<file path="src/rtl/flag_pkg.sv">
// Shared types for the C/Z flag context unit: branch condition codes and the
// flag pair that is stored, stacked and restored as one unit.
package flag_pkg;

  typedef enum logic [1:0] {
    BRCC = 2'b00,
    BRCS = 2'b01,
    BRNE = 2'b10,
    BREQ = 2'b11
  } cond_t;

  typedef struct packed {
    logic c;
    logic z;
  } flags_t;

  // True when the branch condition holds for the given flag pair.
  function automatic logic cond_eval(input cond_t cond, input flags_t f);
    logic hit;
    hit = 1'b0;
    case (cond)
      BRCC:    hit = ~f.c;
      BRCS:    hit = f.c;
      BRNE:    hit = ~f.z;
      BREQ:    hit = f.z;
      default: hit = 1'b0;
    endcase
    return hit;
  endfunction

endpackage

</file>
<file path="src/rtl/flag_shadow_stack.sv">
// LIFO of saved flag pairs for nested interrupts. Only the occupancy count is
// reset; entry storage is don't-care until written.
module flag_shadow_stack
  import flag_pkg::*;
#(
  parameter int unsigned DEPTH = 4
) (
  input  logic                         clk,
  input  logic                         RST,
  input  logic                         push,
  input  logic                         pop,
  input  flags_t                       din,
  output flags_t                       dout,
  output logic [$clog2(DEPTH+1)-1:0]   cnt,
  output logic                         full,
  output logic                         empty
);

  localparam int unsigned CW = $clog2(DEPTH + 1);
  localparam int unsigned AW = (DEPTH > 1) ? $clog2(DEPTH) : 1;

  flags_t          mem [DEPTH];
  logic [CW-1:0]   cnt_q;
  logic [AW-1:0]   wr_idx;
  logic [AW-1:0]   rd_idx;
  logic            do_push;
  logic            do_pop;

  assign full    = (cnt_q == CW'(DEPTH));
  assign empty   = (cnt_q == '0);
  assign wr_idx  = AW'(cnt_q);
  assign rd_idx  = AW'(cnt_q - CW'(1));

  // A simultaneous push and pop cancel out; overflowing pushes and empty pops are dropped.
  assign do_push = push && !pop && !full;
  assign do_pop  = pop && !push && !empty;

  assign dout    = empty ? flags_t'(2'b00) : mem[rd_idx];
  assign cnt     = cnt_q;

  always_ff @(posedge clk) begin
    if (RST) begin
      cnt_q <= '0;
    end else if (do_push) begin
      cnt_q <= cnt_q + CW'(1);
    end else if (do_pop) begin
      cnt_q <= cnt_q - CW'(1);
    end
  end

  always_ff @(posedge clk) begin
    if (do_push) begin
      mem[wr_idx] <= din;
    end
  end

endmodule

</file>
<file path="src/rtl/flag_context_unit.sv">
// Live C/Z flag registers with ALU load, SEC/CLC, interrupt save/restore via a
// shadow stack, sticky stack error flags and the branch-taken decision.
module flag_context_unit
  import flag_pkg::*;
#(
  parameter int unsigned DEPTH = 4
) (
  input  logic                         clk,
  input  logic                         RST,
  input  logic                         C_IN,
  input  logic                         Z_IN,
  input  logic                         FLG_C_LD,
  input  logic                         FLG_Z_LD,
  input  logic                         FLG_C_SET,
  input  logic                         FLG_C_CLR,
  input  logic                         FLG_SAVE,
  input  logic                         FLG_RESTORE,
  input  logic [1:0]                   COND,
  input  logic                         COND_VALID,
  output logic                         C_FLAG,
  output logic                         Z_FLAG,
  output logic                         BR_TAKEN,
  output logic [$clog2(DEPTH+1)-1:0]   SHAD_CNT,
  output logic                         SHAD_OVF,
  output logic                         SHAD_UNF
);

  flags_t flags_q;
  flags_t flags_nxt;
  flags_t stk_dout;
  logic   ovf_q;
  logic   ovf_nxt;
  logic   unf_q;
  logic   unf_nxt;
  logic   stk_full;
  logic   stk_empty;

  flag_shadow_stack #(
    .DEPTH (DEPTH)
  ) u_stack (
    .clk   (clk),
    .RST   (RST),
    .push  (FLG_SAVE),
    .pop   (FLG_RESTORE),
    .din   (flags_q),
    .dout  (stk_dout),
    .cnt   (SHAD_CNT),
    .full  (stk_full),
    .empty (stk_empty)
  );

  // Next-state priority: restore overrides all live updates; save+restore is a no-op.
  always_comb begin
    flags_nxt = flags_q;
    ovf_nxt   = ovf_q;
    unf_nxt   = unf_q;

    if (FLG_SAVE && FLG_RESTORE) begin
      flags_nxt = flags_q;
    end else if (FLG_RESTORE) begin
      if (stk_empty) begin
        flags_nxt = flags_t'(2'b00);
        unf_nxt   = 1'b1;
      end else begin
        flags_nxt = stk_dout;
      end
    end else begin
      if (FLG_C_CLR) begin
        flags_nxt.c = 1'b0;
      end else if (FLG_C_SET) begin
        flags_nxt.c = 1'b1;
      end else if (FLG_C_LD) begin
        flags_nxt.c = C_IN;
      end

      if (FLG_Z_LD) begin
        flags_nxt.z = Z_IN;
      end

      if (FLG_SAVE && stk_full) begin
        ovf_nxt = 1'b1;
      end
    end
  end

  always_ff @(posedge clk) begin
    if (RST) begin
      flags_q <= flags_t'(2'b00);
      ovf_q   <= 1'b0;
      unf_q   <= 1'b0;
    end else begin
      flags_q <= flags_nxt;
      ovf_q   <= ovf_nxt;
      unf_q   <= unf_nxt;
    end
  end

  assign C_FLAG   = flags_q.c;
  assign Z_FLAG   = flags_q.z;
  assign SHAD_OVF = ovf_q;
  assign SHAD_UNF = unf_q;

  // Branch decision reads only the registered flags, never the ALU inputs.
  assign BR_TAKEN = COND_VALID & cond_eval(cond_t'(COND), flags_q);

endmodule

</file>
<file path="config.mk">
export PLATFORM = ihp-sg13g2
export DESIGN_NAME = flag_context_unit
export DESIGN_NICKNAME = d
export VERILOG_FILES = /design/src/rtl/flag_pkg.sv /design/src/rtl/flag_shadow_stack.sv /design/src/rtl/flag_context_unit.sv
export SDC_FILE = /design/constraint.sdc
export NUM_CORES = 1
export LEC_CHECK = 0
export ABC_AREA = 1
export BUFFER_PORTS_ARGS = -buffer_cell sg13g2_buf_2
export CAP_MARGIN = 20
export CORE_UTILIZATION = 35
export DETAILED_ROUTE_END_ITERATION = 10
export PLACE_DENSITY = 0.54
export REMOVE_ABC_BUFFERS = 1
export SLEW_MARGIN = 10
export SYNTH_ARGS = -nofsm -noshare
export SYNTH_HDL_FRONTEND = slang
export SYNTH_SLANG_ARGS = --single-unit
</file>
<file path="constraint.sdc">
create_clock -name clk -period 1.17 [get_ports clk]
set_input_delay 0.1755 -clock clk [delete_from_list [all_inputs] [get_ports clk]]
set_output_delay 0.1755 -clock clk [all_outputs]
set_load 0.05 [all_outputs]
</file>
Word-level counts from Yosys, hierarchy flattened

Memory sizes are Yosys's and may differ from the RTL's.
Cells that the tools add are included.

Bits in registers: 7
Bits in latches: 0
Bits in writable memories: 8
Memory bits (read-only): 0
Output and inout bits: 8
Word-level logic and storage cells: 47
Memories kept: 1

Memories:

| memory      | words | width | rd ports | clocked after memory_dff | wr ports | line                    | text |
|---|---|---|---|---|---|---|---|
| u_stack.mem | 4     | 2     | 1        | 0                        | 1        | flag_shadow_stack.sv:22 | `flags_t mem [DEPTH];` |

Add/sub/neg operators: 2
Multiply operators: 0
Divide/modulo/power cells: 0
Magnitude comparators: 0
Eq/ne operators: 4
Shift operators: 0
Muxes and demuxes: 11
Bitwise gates (word level): 5
Reduce and logical (&&, ||, !) cells: 19

Operators with widths:

| operator                                             | number |
|---|---|
| logical AND 1 bit                                    | 6 |
| 2-to-1 mux 1 bit                                     | 6 |
| 2-to-1 mux 3 bit                                     | 2 |
| AND reduction 3 bit                                  | 2 |
| equality test 2 bit (second input constant)          | 2 |
| logical NOT 1 bit                                    | 4 |
| 2-to-1 mux 2 bit                                     | 2 |
| NOT 1 bit                                            | 4 |
| one-hot mux 1 bit (4 select lines)                   | 1 |
| AND reduction 2 bit                                  | 2 |
| nonzero test 2 bit                                   | 2 |
| nonzero test 4 bit                                   | 1 |
| adder 3 x 1 -> 3 bit (second input constant)         | 1 |
| equality test 3 bit (second input constant)          | 1 |
| logical NOT 3 bit                                    | 1 |
| subtractor 3 x 1 -> 3 bit (second input constant)    | 1 |
| equality test 2 x 1 -> 1 bit (second input constant) | 1 |
| logical NOT 2 bit                                    | 1 |
| AND 1 bit                                            | 1 |

Depth between registers and ports, before layout

Gate-level depths: netlist (run 1).

Depth in word-level cells: 5
Mapped depth: 7
Gate-level depth less buffers: 7

Modules after synthesis

Synthesis (run 1) repeated with hierarchy kept, for this count alone.

Cells, all modules: 119
Area, all modules: 1,611.2 um2

Modules (own cells, without submodules):

| module            | instances | cells an instance | area each (um2) |
|---|---|---|---|
| flag_shadow_stack | 1         | 78                | 1,092.3 |
| flag_context_unit | 1         | 41                | 518.9 |

Worst setup path before layout (run 1)

OpenSTA, ideal clock, no wires.

Path kind: flip-flop to output port
Start: register flags_q (netlist bit C_FLAG)
End: output BR_TAKEN
Data arrival time: 980 ps
Required time: 995 ps
Path slack: 14 ps
Cell stages (with the launch flop): 5
Buffers on the path: 0
Path through: dfrbpq_1 inv_1 o21ai_1 o21ai_1 a21oi_1

Word-level cells in the longest chain between the ends: 3

RTL lines:

| element                              | line                     | text |
|---|---|---|
| from (decl)                          | flag_context_unit.sv:28  | `flags_t flags_q;` |
| from (signal assigned)               | flag_context_unit.sv:88  | `flags_q <= flags_t'(2'b00);` |
| from (signal assigned)               | flag_context_unit.sv:92  | `flags_q <= flags_nxt;` |
| NOT 1 bit                            | flag_pkg.sv:22           | `BRCC: hit = ~f.c;` |
| one-hot mux 1 bit (4 select lines) * | flag_pkg.sv:21           | `case (cond)` |
| AND 1 bit *                          | flag_context_unit.sv:104 | `assign BR_TAKEN = COND_VALID & cond_eval(cond_t'(COND), flags_q);` |
| to (decl)                            | flag_context_unit.sv:22  | `output logic BR_TAKEN,` |

Every way passes the cells marked *; elsewhere a longest branch is shown, timed or not.

Final worst setup path (run 1)

Same ends and word-level chain as after synthesis.

==> metrics.md, run 1 <==
| Metric | Value |
|---|---|
| Clk buf depth | `2` |
| Library cells used by synthesis | `16` |
| Core area | `4230 sq um` |
| Die area | `10300 sq um` |
| Synth Cell Area | `1540 sq um` |
| Die extent in x | `slightly above 100 um` |
| Post-DP Area | `1820 sq um` |
| Clk sink count | `15` |
| Top_reg_cell synth | `dfrbpq_1` |
| Area leader, netlist | `dfrbpq_1` |
| Worst setup path startpoint | `C_FLAG` |
| Fin worst setup slack | `between 100 and 150 ps` |
| Reg-to-reg critical path startpoint | `u_stack.cnt[0]` |
| Crit path kind | `reg -> out` |
| Num tapcells | `0` |
| Leak | `147 nW` |
| CP Capture Type | `output port` |
| Post-DRT Antenna Nets | `0` |
| Clk root buf | `buf_2` |
| CTS HTree Levels | `2` |
| Largest net degree at the start of global routing | `9` |
| Total GRT Usage | `4.52%` |
| Routability cong. | `0.526` |
| First-pass GRT wire length | `5.10 mm` |
| Logic gate share of total power | `17.1%` |
| PD cells | `about 660 nW/um^2` |
| Drt pass-1 iters | `4` |
| Reg clk slew, reported paths | `60 ps` |
| R2r setup slk | `roughly 210 ps` |
| Initial Util | `around 36%` |
| Share of layout cells above drive strength 1 | `24.7%` |
| Setup TNS | `0 ps` |
| TritonCTS clock tree | `built` |
| Synth warnings | `1` |
| Most common cell in the netlist | `nand2_1` |
| Worst Skew | `about 10 ps` |
| Final total power | `around 1.3 mW` |
| Endpoints failing setup | `0` |
| Yosys reg bits | `15` |
| Clk Latency, worst-skew pair | `190 ps` |
| I/O Buffers | `20` |
| Total grt overflow | `0` |
| Outcome | `complete, no violations` |
| RSZ-0062 raised after global routing | `no` |
| Net switching power figure | `0.292 mW` |
| HP Class | `in -> reg` |
| Chip height | `101 um` |
| DR DRC count | `0` |
| P_int | `about 0.96 mW` |
| DR WL Metal3 | `between 1 and 1.5 mm` |
| CP Max Fanout | `5` |
| Largest cells by area after synthesis | `dfrbpq_1 48%, o21ai_1 11%, nand2_1 9.4%` |
| Startpoint Class | `flop` |
| Util after Layout | `45.0%` |
| Peak supply drop | `between 3 and 4 mV` |
| Max transition margin | `between 90% and 100%` |
| I/O Pins | `21` |
| Cts hold-fix bufs | `0` |
| Final std cell area, no fill | `between 1500 and 2000 sq um` |
| Switching portion of total power | `23.3%` |
| Tcrit/Tclk final | `around nine tenths` |
| Antenna cells | `0` |
| Cell Rows | `17` |
| Metal4 Routed Length | `66 um` |
| Placed cell count | `147` |
| Average wire per standard cell | `20.0 um` |
| Vias in the first global route | `approximately 860` |
| Max-fanout violation count | `0` |
| Wirelength, routed | `3.08 mm` |
| Top Metal Used | `Metal4` |
| Worst reg2reg path endpoint | `u_stack.cnt[1]` |
| Leading cell types by count after synthesis | `20 x nand2_1, 19 x o21ai_1, 15 x dfrbpq_1, 13 x nor2_1` |
| Yosys top cell area share | `47.7%` |
| Slew Limit Fails | `0` |
| Worst path arrival time | `between 800 and 900 ps` |
| Nets | `168` |
| Worst Setup EP | `BR_TAKEN` |
| Area grow syn2layout | `23.6%` |
| Final Critical Period | `~1100 ps` |
| Avg Cell Area, Syn | `13.6 sq um` |
| WL Metal2 | `1.58 mm` |
| Seq/Total Area, Yosys | `47.7%` |
| DRT iter0 DRCs | `69` |
| Worst Max-Slew Pin Slew | `208 ps` |
| Dpl hpwl | `2.45 mm` |
| Worst slack, placed | `~240 ps` |
| Worst Hold Slack | `roughly 160 ps` |
| Hold violation count in the final report | `0` |
| Post-Syn Instances | `around 110` |
| Vias post-DR | `800` |
| Max Freq | `940 MHz` |
| Power share of the clock group | `between 15 and 20%` |
| Max_cap viols | `0` |
| Initial antenna violation count | `0` |
| WP data required | `~990 ps` |
| Sequential share of power | `between 60% and 70%` |
| CTS Buf Count | `5` |
| Vias/cell | `5.19` |
| Fin cells | `154` |
| Worst Reg2Reg Path Length in Cells | `7` |
[power by group through the flow]
stage	Clock, mW	Combinational [mW]	Sequential (mW)
after detailed placement	0	0.207	0.838
final	0.210	0.214	0.827
after global routing	0.243	0.241	0.833
after global placement	0	0.206	0.838
after CTS	0.222	0.208	0.827
after floorplan	0	0.123	0.852
[area by class of cell]
| type | count | area (sq um) |
|---|---|---|
| Clock inverter | 1 | 5.44 |
| Timing Repair Buffer | 21 | 203 |
| Inverter | 15 | 103 |
| Tie cell | 15 | 109 |
| Sequential cell | 15 | 735 |
| Clock buffer | 5 | 45.4 |
| Fill cell | 284 | 2320 |
| Multi-Input combinational cell | 82 | 702 |
[logic make-up after synthesis]
logic type	share of synthesized area, %
DFF	47.7
AOI/OAI and AO/OA	17.1
buffers and inverters	6.60
other	0.471
and+or+nand+nor	28.2
[placed cells by master, fill, tap and decap left out, types with 8 or more instances in the layout]
cell      Yosys  final
buf_2         0     24
nand2_1      20     20
o21ai_1      19     19
dfrbpq_1     15     15
tiehi         1     15
nor2_1       13     13
inv_1        10     10
a21oi_1      10      9
nand3_1       8      8
[metal layers]
metal   vias to the layer above  global-route usage [%]
Metal1                      445                       -
Metal2                      337                    11.0
Metal3                       18                    7.54
Metal4                        0                       0
Metal5                        -                       0
[sequential cells by signal (all words and copies together), names as in the netlist]
name         flops
u_stack.mem      8
SHAD_OVF         1
C_FLAG           1
Z_FLAG           1
u_stack.cnt      3
SHAD_UNF         1
[critical path, stage by stage, from the launching register on]
cell and delay (ps):
dfrbpq_1 220, inv_2 70, o21ai_1 130, buf_1 110, a21oi_2 70, buf_8 100
[timing repair]
item / 4_1_cts / 5_1_grt
setup endpoints to repair: 0 / 1
resized for setup: 0 / 4
setup buffers: 0 / 1
hold endpoints to repair: 0 / 0
[worst min path at each step]
stage	startpoint	end	slack [ps]	cells after the start
after floorplan	RST	SHAD_OVF	230	1
after global placement	SHAD_OVF	SHAD_OVF	280	2
after detailed placement	u_stack.mem[0][1]	u_stack.mem[0][1]	290	2
after CTS	RST	SHAD_OVF	160	2
after global routing	RST	SHAD_UNF	150	2
final	RST	SHAD_UNF	160	2
Note: power is estimated with default switching activity, not from simulation.
==> run 2: changes to the inputs <==
--- a/config.mk
+++ b/config.mk
@@ -10,6 +10,7 @@
 export CAP_MARGIN = 20
 export CORE_UTILIZATION = 35
 export DETAILED_ROUTE_END_ITERATION = 10
+export GPL_TIMING_DRIVEN = 0
 export PLACE_DENSITY = 0.54
 export REMOVE_ABC_BUFFERS = 1
 export SLEW_MARGIN = 10
==> run 2 against run 1 <==
Against the previous run:
- register-to-register slack about the same
- design area about the same
- sequential power about the same
- power decreased by 0.47%
- worst setup slack improved by 22 ps
- flip-flop and latch count unchanged
- hold slack got worse by 3.6 ps
- critical path depth unchanged
- global-route usage about the same
- final cell count unchanged
- clock power decreased by 2%
- sequential share of layout area increased by 0.059 points
- highest routed layer unchanged
==> metrics.md, run 2 (same netlist as run 1, synthesis figures left out) <==
| Metric | Value |
|---|---|
| Top reg by flops | `u_stack.mem` |
| Critical-path cell list | `inv_2 > o21ai_1 > o21ai_1 > a21oi_2 > buf_8` |
| Multi-input gate area | `702 sq um` |
| Crit-path max cell delay | `210 ps` |
| Die area | `10300 sq um` |
| Clk buf depth | `2` |
| Top cell by count, worst path | `o21ai_1` |
| PD cells | `653 nW/um^2` |
| HP Class | `in -> reg` |
| Startpoint Class | `flop` |
| Crit path kind | `reg -> out` |
| Hold violation count in the final report | `0` |
| Vias post-DR | `slightly above 800` |
| Worst reg2reg path endpoint | `u_stack.cnt[1]` |
| I/O Pins | `21` |
| Setup TNS | `0 ps` |
| Num tapcells | `0` |
| Endpoints failing setup | `0` |
| Post-DRT Antenna Nets | `0` |
| Post-DP Area | `1820 sq um` |
| R2r setup slk | `200 ps` |
| RSZ-0062 raised after global routing | `no` |
| Max Freq | `slightly below 1000 MHz` |
| Hold Crit Depth | `2` |
| Total GRT Usage | `4.50%` |
| Worst Skew | `~6.1 ps` |
| Reg-to-reg critical path startpoint | `u_stack.cnt[0]` |
| Dpl hpwl | `2.34 mm` |
| Fillers | `284` |
| Initial antenna violation count | `0` |
| Nets | `between 150 and 200` |
| Drt pass-1 iters | `4` |
| Chip height | `101 um` |
| Worst hold start | `RST` |
| Placed cell count | `~150` |
| Cts hold-fix bufs | `0` |
| Register Area | `737 sq um` |
| Cell Rows | `17` |
| Sequential share of power | `roughly two thirds` |
| Clk sink count | `15` |
| Peak supply drop | `8.45 mV` |
| Cell count along the critical path | `5` |
| Outcome | `complete, no violations` |
| Total grt overflow | `0` |
| Leak | `~150 nW` |
| Die extent in x | `between 100 and 150 um` |
| Antenna cells | `0` |
| Slowest CP cell | `dfrbpq_2` |
| Logic gate share of total power | `17.1%` |
| Final std cell area, no fill | `approximately 1900 sq um` |
| Switching portion of total power | `a little under a quarter` |
| I/O Buffers | `20` |
| CTS HTree Levels | `2` |
| Crit-path leading delay family | `compound AO/OA/AOI/OAI gates` |
| TritonCTS clock tree | `built` |
| Max-fanout violation count | `0` |
| Power share of the clock group | `16.5%` |
| Area grow syn2layout | `23.7%` |
| DR DRC count | `0` |
| Leading cell type in the layout, fill and taps excluded | `buf_2` |
| CP Max Fanout | `5` |
| Worst Hold Slack | `between 150 and 200 ps` |
| CTS Buf Count | `5` |
| Vias in the first global route | `852` |
| Fin cells | `154` |
| Core area | `around 4200 sq um` |
| End of the worst hold path | `SHAD_OVF` |
| Share of layout cells above drive strength 1 | `25.3%` |
| Vias/cell | `5.23` |
| Fin worst setup slack | `128 ps` |
| First-pass GRT wire length | `roughly 5.0 mm` |
| CP Buf/Inv Count | `2` |
| Reg clk slew, reported paths | `50 ps` |
| Average wire per standard cell | `between 15 and 20 um` |
| DRT iter0 DRCs | `24` |
| Worst slack, placed | `214 ps` |
| Clk Latency, worst-skew pair | `approximately 190 ps` |
| Wirelength, routed | `2.94 mm` |
| Max transition margin | `~90%` |
| Initial Util | `36.5%` |
| Net switching power figure | `0.285 mW` |
| WP data required | `990 ps` |
| Worst Reg2Reg Path Length in Cells | `7` |
| Tcrit/Tclk final | `89.0%` |
| Largest net degree at the start of global routing | `9` |
| Max FFs per register | `8` |
| Most frequent cells in the layout | `24 x buf_2, 20 x nand2_1, 19 x o21ai_1, 15 x tiehi, 14 x dfrbpq_1` |
| Worst path arrival time | `approximately 870 ps` |
| Max_cap viols | `0` |
| Routability cong. | `around 0.5` |
| Clk root buf | `buf_2` |
| Worst Max-Slew Pin Slew | `approximately 200 ps` |
| P_int | `between 0.9 and 1 mW` |
| CP Capture Type | `output port` |
| Slew Limit Fails | `0` |
| Final Critical Period | `1040 ps` |
run 2: cell types whose count changed in the layout (fill, tap and decap cells not counted):
cell      previous run  this run
dfrbpq_1            15        14
dfrbpq_2             0         1
run 2: power groups by stage:
stage,Combinational [mW],Clock (mW),Sequential [mW]
2_1_floorplan,0.123,0,0.852
3_3_place_gp,0.204,0,0.835
3_5_place_dp,0.206,0,0.836
4_1_cts,0.208,0.214,0.826
5_1_grt,0.242,0.242,0.832
6_report,0.213,0.205,0.827
run 2: layout make-up:
cell class                      instances  area share, %
Inverter                               15           5.43
Clock buffer                            5           2.38
Clock inverter                          1          0.286
Sequential cell                        15           38.7
Timing Repair Buffer                   21           10.7
Tie cell                               15           5.71
Multi-Input combinational cell         82           36.9
run 2: worst register-to-register path, stage by stage, from the launching register on:
cell and delay [ps]:
dfrbpq_1 270, inv_4 70, nand2_2 110, nor2_2 130
nor2_1 60, nor2b_2 70, nand2_1 60, a21oi_1 80
run 2: layer usage:
metal	wire length, um	vias to the layer above	global-route usage (%)
Metal4	57	0	0
Metal3	1390	9	7.16
Metal1	-	444	-
Metal5	0	-	0
Metal2	1490	353	11.4
run 2: how the worst max path moves through the flow:
stage	from	end
floorplan	C_FLAG	BR_TAKEN
global placement	u_stack.cnt[0]	u_stack.cnt[1]
detailed placement	u_stack.cnt[0]	u_stack.cnt[1]
CTS	C_FLAG	BR_TAKEN
global route	C_FLAG	BR_TAKEN
finish	C_FLAG	BR_TAKEN
run 2: through the flow:
step / util (%) / total power [mW]
floorplan: - / 0.975
global placement: 43.2 / 1.04
detailed placement: 43.2 / 1.04
CTS: 44.5 / 1.25
global route: 45.1 / 1.32
finish: 45.1 / 1.24
run 2: what timing repair did:
action / in CTS / in global routing
gates resized for setup: 1 / 4
setup buffers: 0 / 1
endpoints found under the setup margin: 1 / 1
pin swaps: 0 / 1
==> run 3: changes to the inputs <==
--- a/config.mk
+++ b/config.mk
@@ -11,6 +11,7 @@
 export CORE_UTILIZATION = 35
 export DETAILED_ROUTE_END_ITERATION = 10
 export GPL_TIMING_DRIVEN = 0
+export MAX_ROUTING_LAYER = Metal4
 export PLACE_DENSITY = 0.54
 export REMOVE_ABC_BUFFERS = 1
 export SLEW_MARGIN = 10
==> run 3 against run 2 <==
Against the previous run:
- utilization is the same
- critical path type unchanged
- clock skew grew 0.77 ps
- critical endpoint unchanged
- non-clock buffer count is the same
- clock-buffer cell count is the same
- global-route usage grew 1.8 points
- design area is the same
- largest power group unchanged
==> metrics.md, run 3 (same netlist as run 1, synthesis figures left out) <==
| Metric | Value |
|---|---|
| Worst Skew | `6.86 ps` |
| Total grt overflow | `0` |
| Dpl hpwl | `2.34 mm` |
| CTS Buf Count | `5` |
| Tcrit/Tclk final | `89.3%` |
| Cell Rows | `17` |
| DR DRC count | `0` |
| DRT iter0 DRCs | `23` |
| Max-fanout violation count | `0` |
| Num tapcells | `0` |
| Final Critical Period | `1040 ps` |
| Max transition margin | `92.0%` |
| Worst Max-Slew Pin Slew | `200 ps` |
| I/O Pins | `21` |
| WP data required | `990 ps` |
| Core area | `4230 sq um` |
| Wirelength, routed | `2.94 mm` |
| Endpoints failing setup | `0` |
| Most frequent cells in the layout | `24 x buf_2, 20 x nand2_1, 19 x o21ai_1, 15 x tiehi, 14 x dfrbpq_1` |
| I/O Buffers | `20` |
| First-pass GRT wire length | `a little under 5 mm` |
| Top reg by flops | `u_stack.mem` |
| Clk buf depth | `2` |
| Startpoint Class | `flop` |
| Clk root buf | `buf_2` |
| Share of layout cells above drive strength 1 | `between 20% and 30%` |
| Max_cap viols | `0` |
| Vias in the first global route | `between 800 and 900` |
| Post-DP Area | `1820 sq um` |
| Util after Layout | `45.1%` |
| Die extent in x | `101 um` |
| Setup TNS | `0 ps` |
| CTS HTree Levels | `2` |
| Multi-input gate area | `~700 sq um` |
| Die area | `between 10000 and 15000 sq um` |
| Initial antenna violation count | `0` |
| Vias/cell | `5.18` |
| HP Class | `in -> reg` |
| Nets | `168` |
| Reg clk slew, reported paths | `50 ps` |
| Peak supply drop | `8.52 mV` |
| TritonCTS clock tree | `built` |
| Worst path arrival time | `870 ps` |
| Chip height | `101 um` |
| Antenna cells | `0` |
| Max Freq | `between 900 and 1000 MHz` |
| Register Area | `~740 sq um` |
| CP Capture Type | `output port` |
| Total GRT Usage | `roughly 6.3%` |
| Vias post-DR | `797` |
| PD cells | `between 600 and 700 nW/um^2` |
| Clk Latency, worst-skew pair | `190 ps` |
| Max FFs per register | `8` |
| Area grow syn2layout | `23.7%` |
| Worst Hold Slack | `between 150 and 200 ps` |
| Largest net degree at the start of global routing | `9` |
| Post-DRT Antenna Nets | `0` |
| Fillers | `284` |
| Outcome | `complete, no violations` |
| Slew Limit Fails | `0` |
| RSZ-0062 raised after global routing | `no` |
| Leading cell type in the layout, fill and taps excluded | `buf_2` |
| Routability cong. | `0.647` |
| Average wire per standard cell | `between 15 and 20 um` |
| CP Max Fanout | `5` |
| Leak | `between 100 and 150 nW` |
| Hold violation count in the final report | `0` |
| Drt pass-1 iters | `4` |
| Final std cell area, no fill | `approximately 1900 sq um` |
| Initial Util | `36.5%` |
| Clk sink count | `15` |
| Crit path kind | `reg -> out` |
-- run 3: cell counts in the layout (fill, tap and decap cells not counted) --
Identical to the previous run, type by type.
-- run 3: per-stage QoR --
stage | worst slack [ps] | power [mW] | cells
CTS | 6.21 | 1.25 | 153
finish | 125 | 1.25 | 154
global placement | 214 | 1.04 | 147
floorplan | 14.1 | 0.975 | 127
global route | 14.4 | 1.32 | 154
detailed placement | 214 | 1.04 | 147
-- run 3: final cells by class --
type                    instances  area share (%)
clock buffers                   5            2.38
clock inverters                 1           0.286
inverters                      15            5.43
multi-input cells              82            36.9
flip-flops and latches         15            38.7
tie cells                      15            5.71
repair buffers                 21            10.7
-- run 3: per-layer routing --
| metal | part of all wire (%) | up-vias | global-route usage [%] | routed length [um] |
|---|---|---|---|---|
| Metal4 | 2.4 | 0 | 0 | 72 |
| Metal5 | 0 | - | - | 0 |
| Metal3 | 47 | 11 | 7.16 | 1380 |
| Metal1 | - | 444 | - | - |
| Metal2 | 51 | 342 | 11.4 | 1490 |
-- run 3: what timing repair did --
action,in CTS,in global routing
resized for setup,1,4
setup endpoints to repair,1,1
setup buffers,0,1
pin swaps,0,1
hold buffers,0,0
-- run 3: critical path: stages, from the launching register on --
cell and delay [ps]:
dfrbpq_2 210, inv_2 70, o21ai_1 130, o21ai_1 90, a21oi_2 80, buf_8 100
-- run 3: final timing paths --
path,startpoint,to,slack [ps],cells past startpoint
setup / recovery,C_FLAG,BR_TAKEN,130,5
hold / removal,RST,SHAD_OVF,150,2
setup reg to reg,u_stack.cnt[0],u_stack.cnt[1],200,7
hold reg to reg,SHAD_UNF,SHAD_UNF,290,2
-- run 3: power breakdown --
part	internal [mW]	switching, mW	total, mW
logic	0.0786	0.134	0.213
registers	0.795	0.0323	0.827
clock network	0.0869	0.118	0.205
total	0.960	0.285	1.25
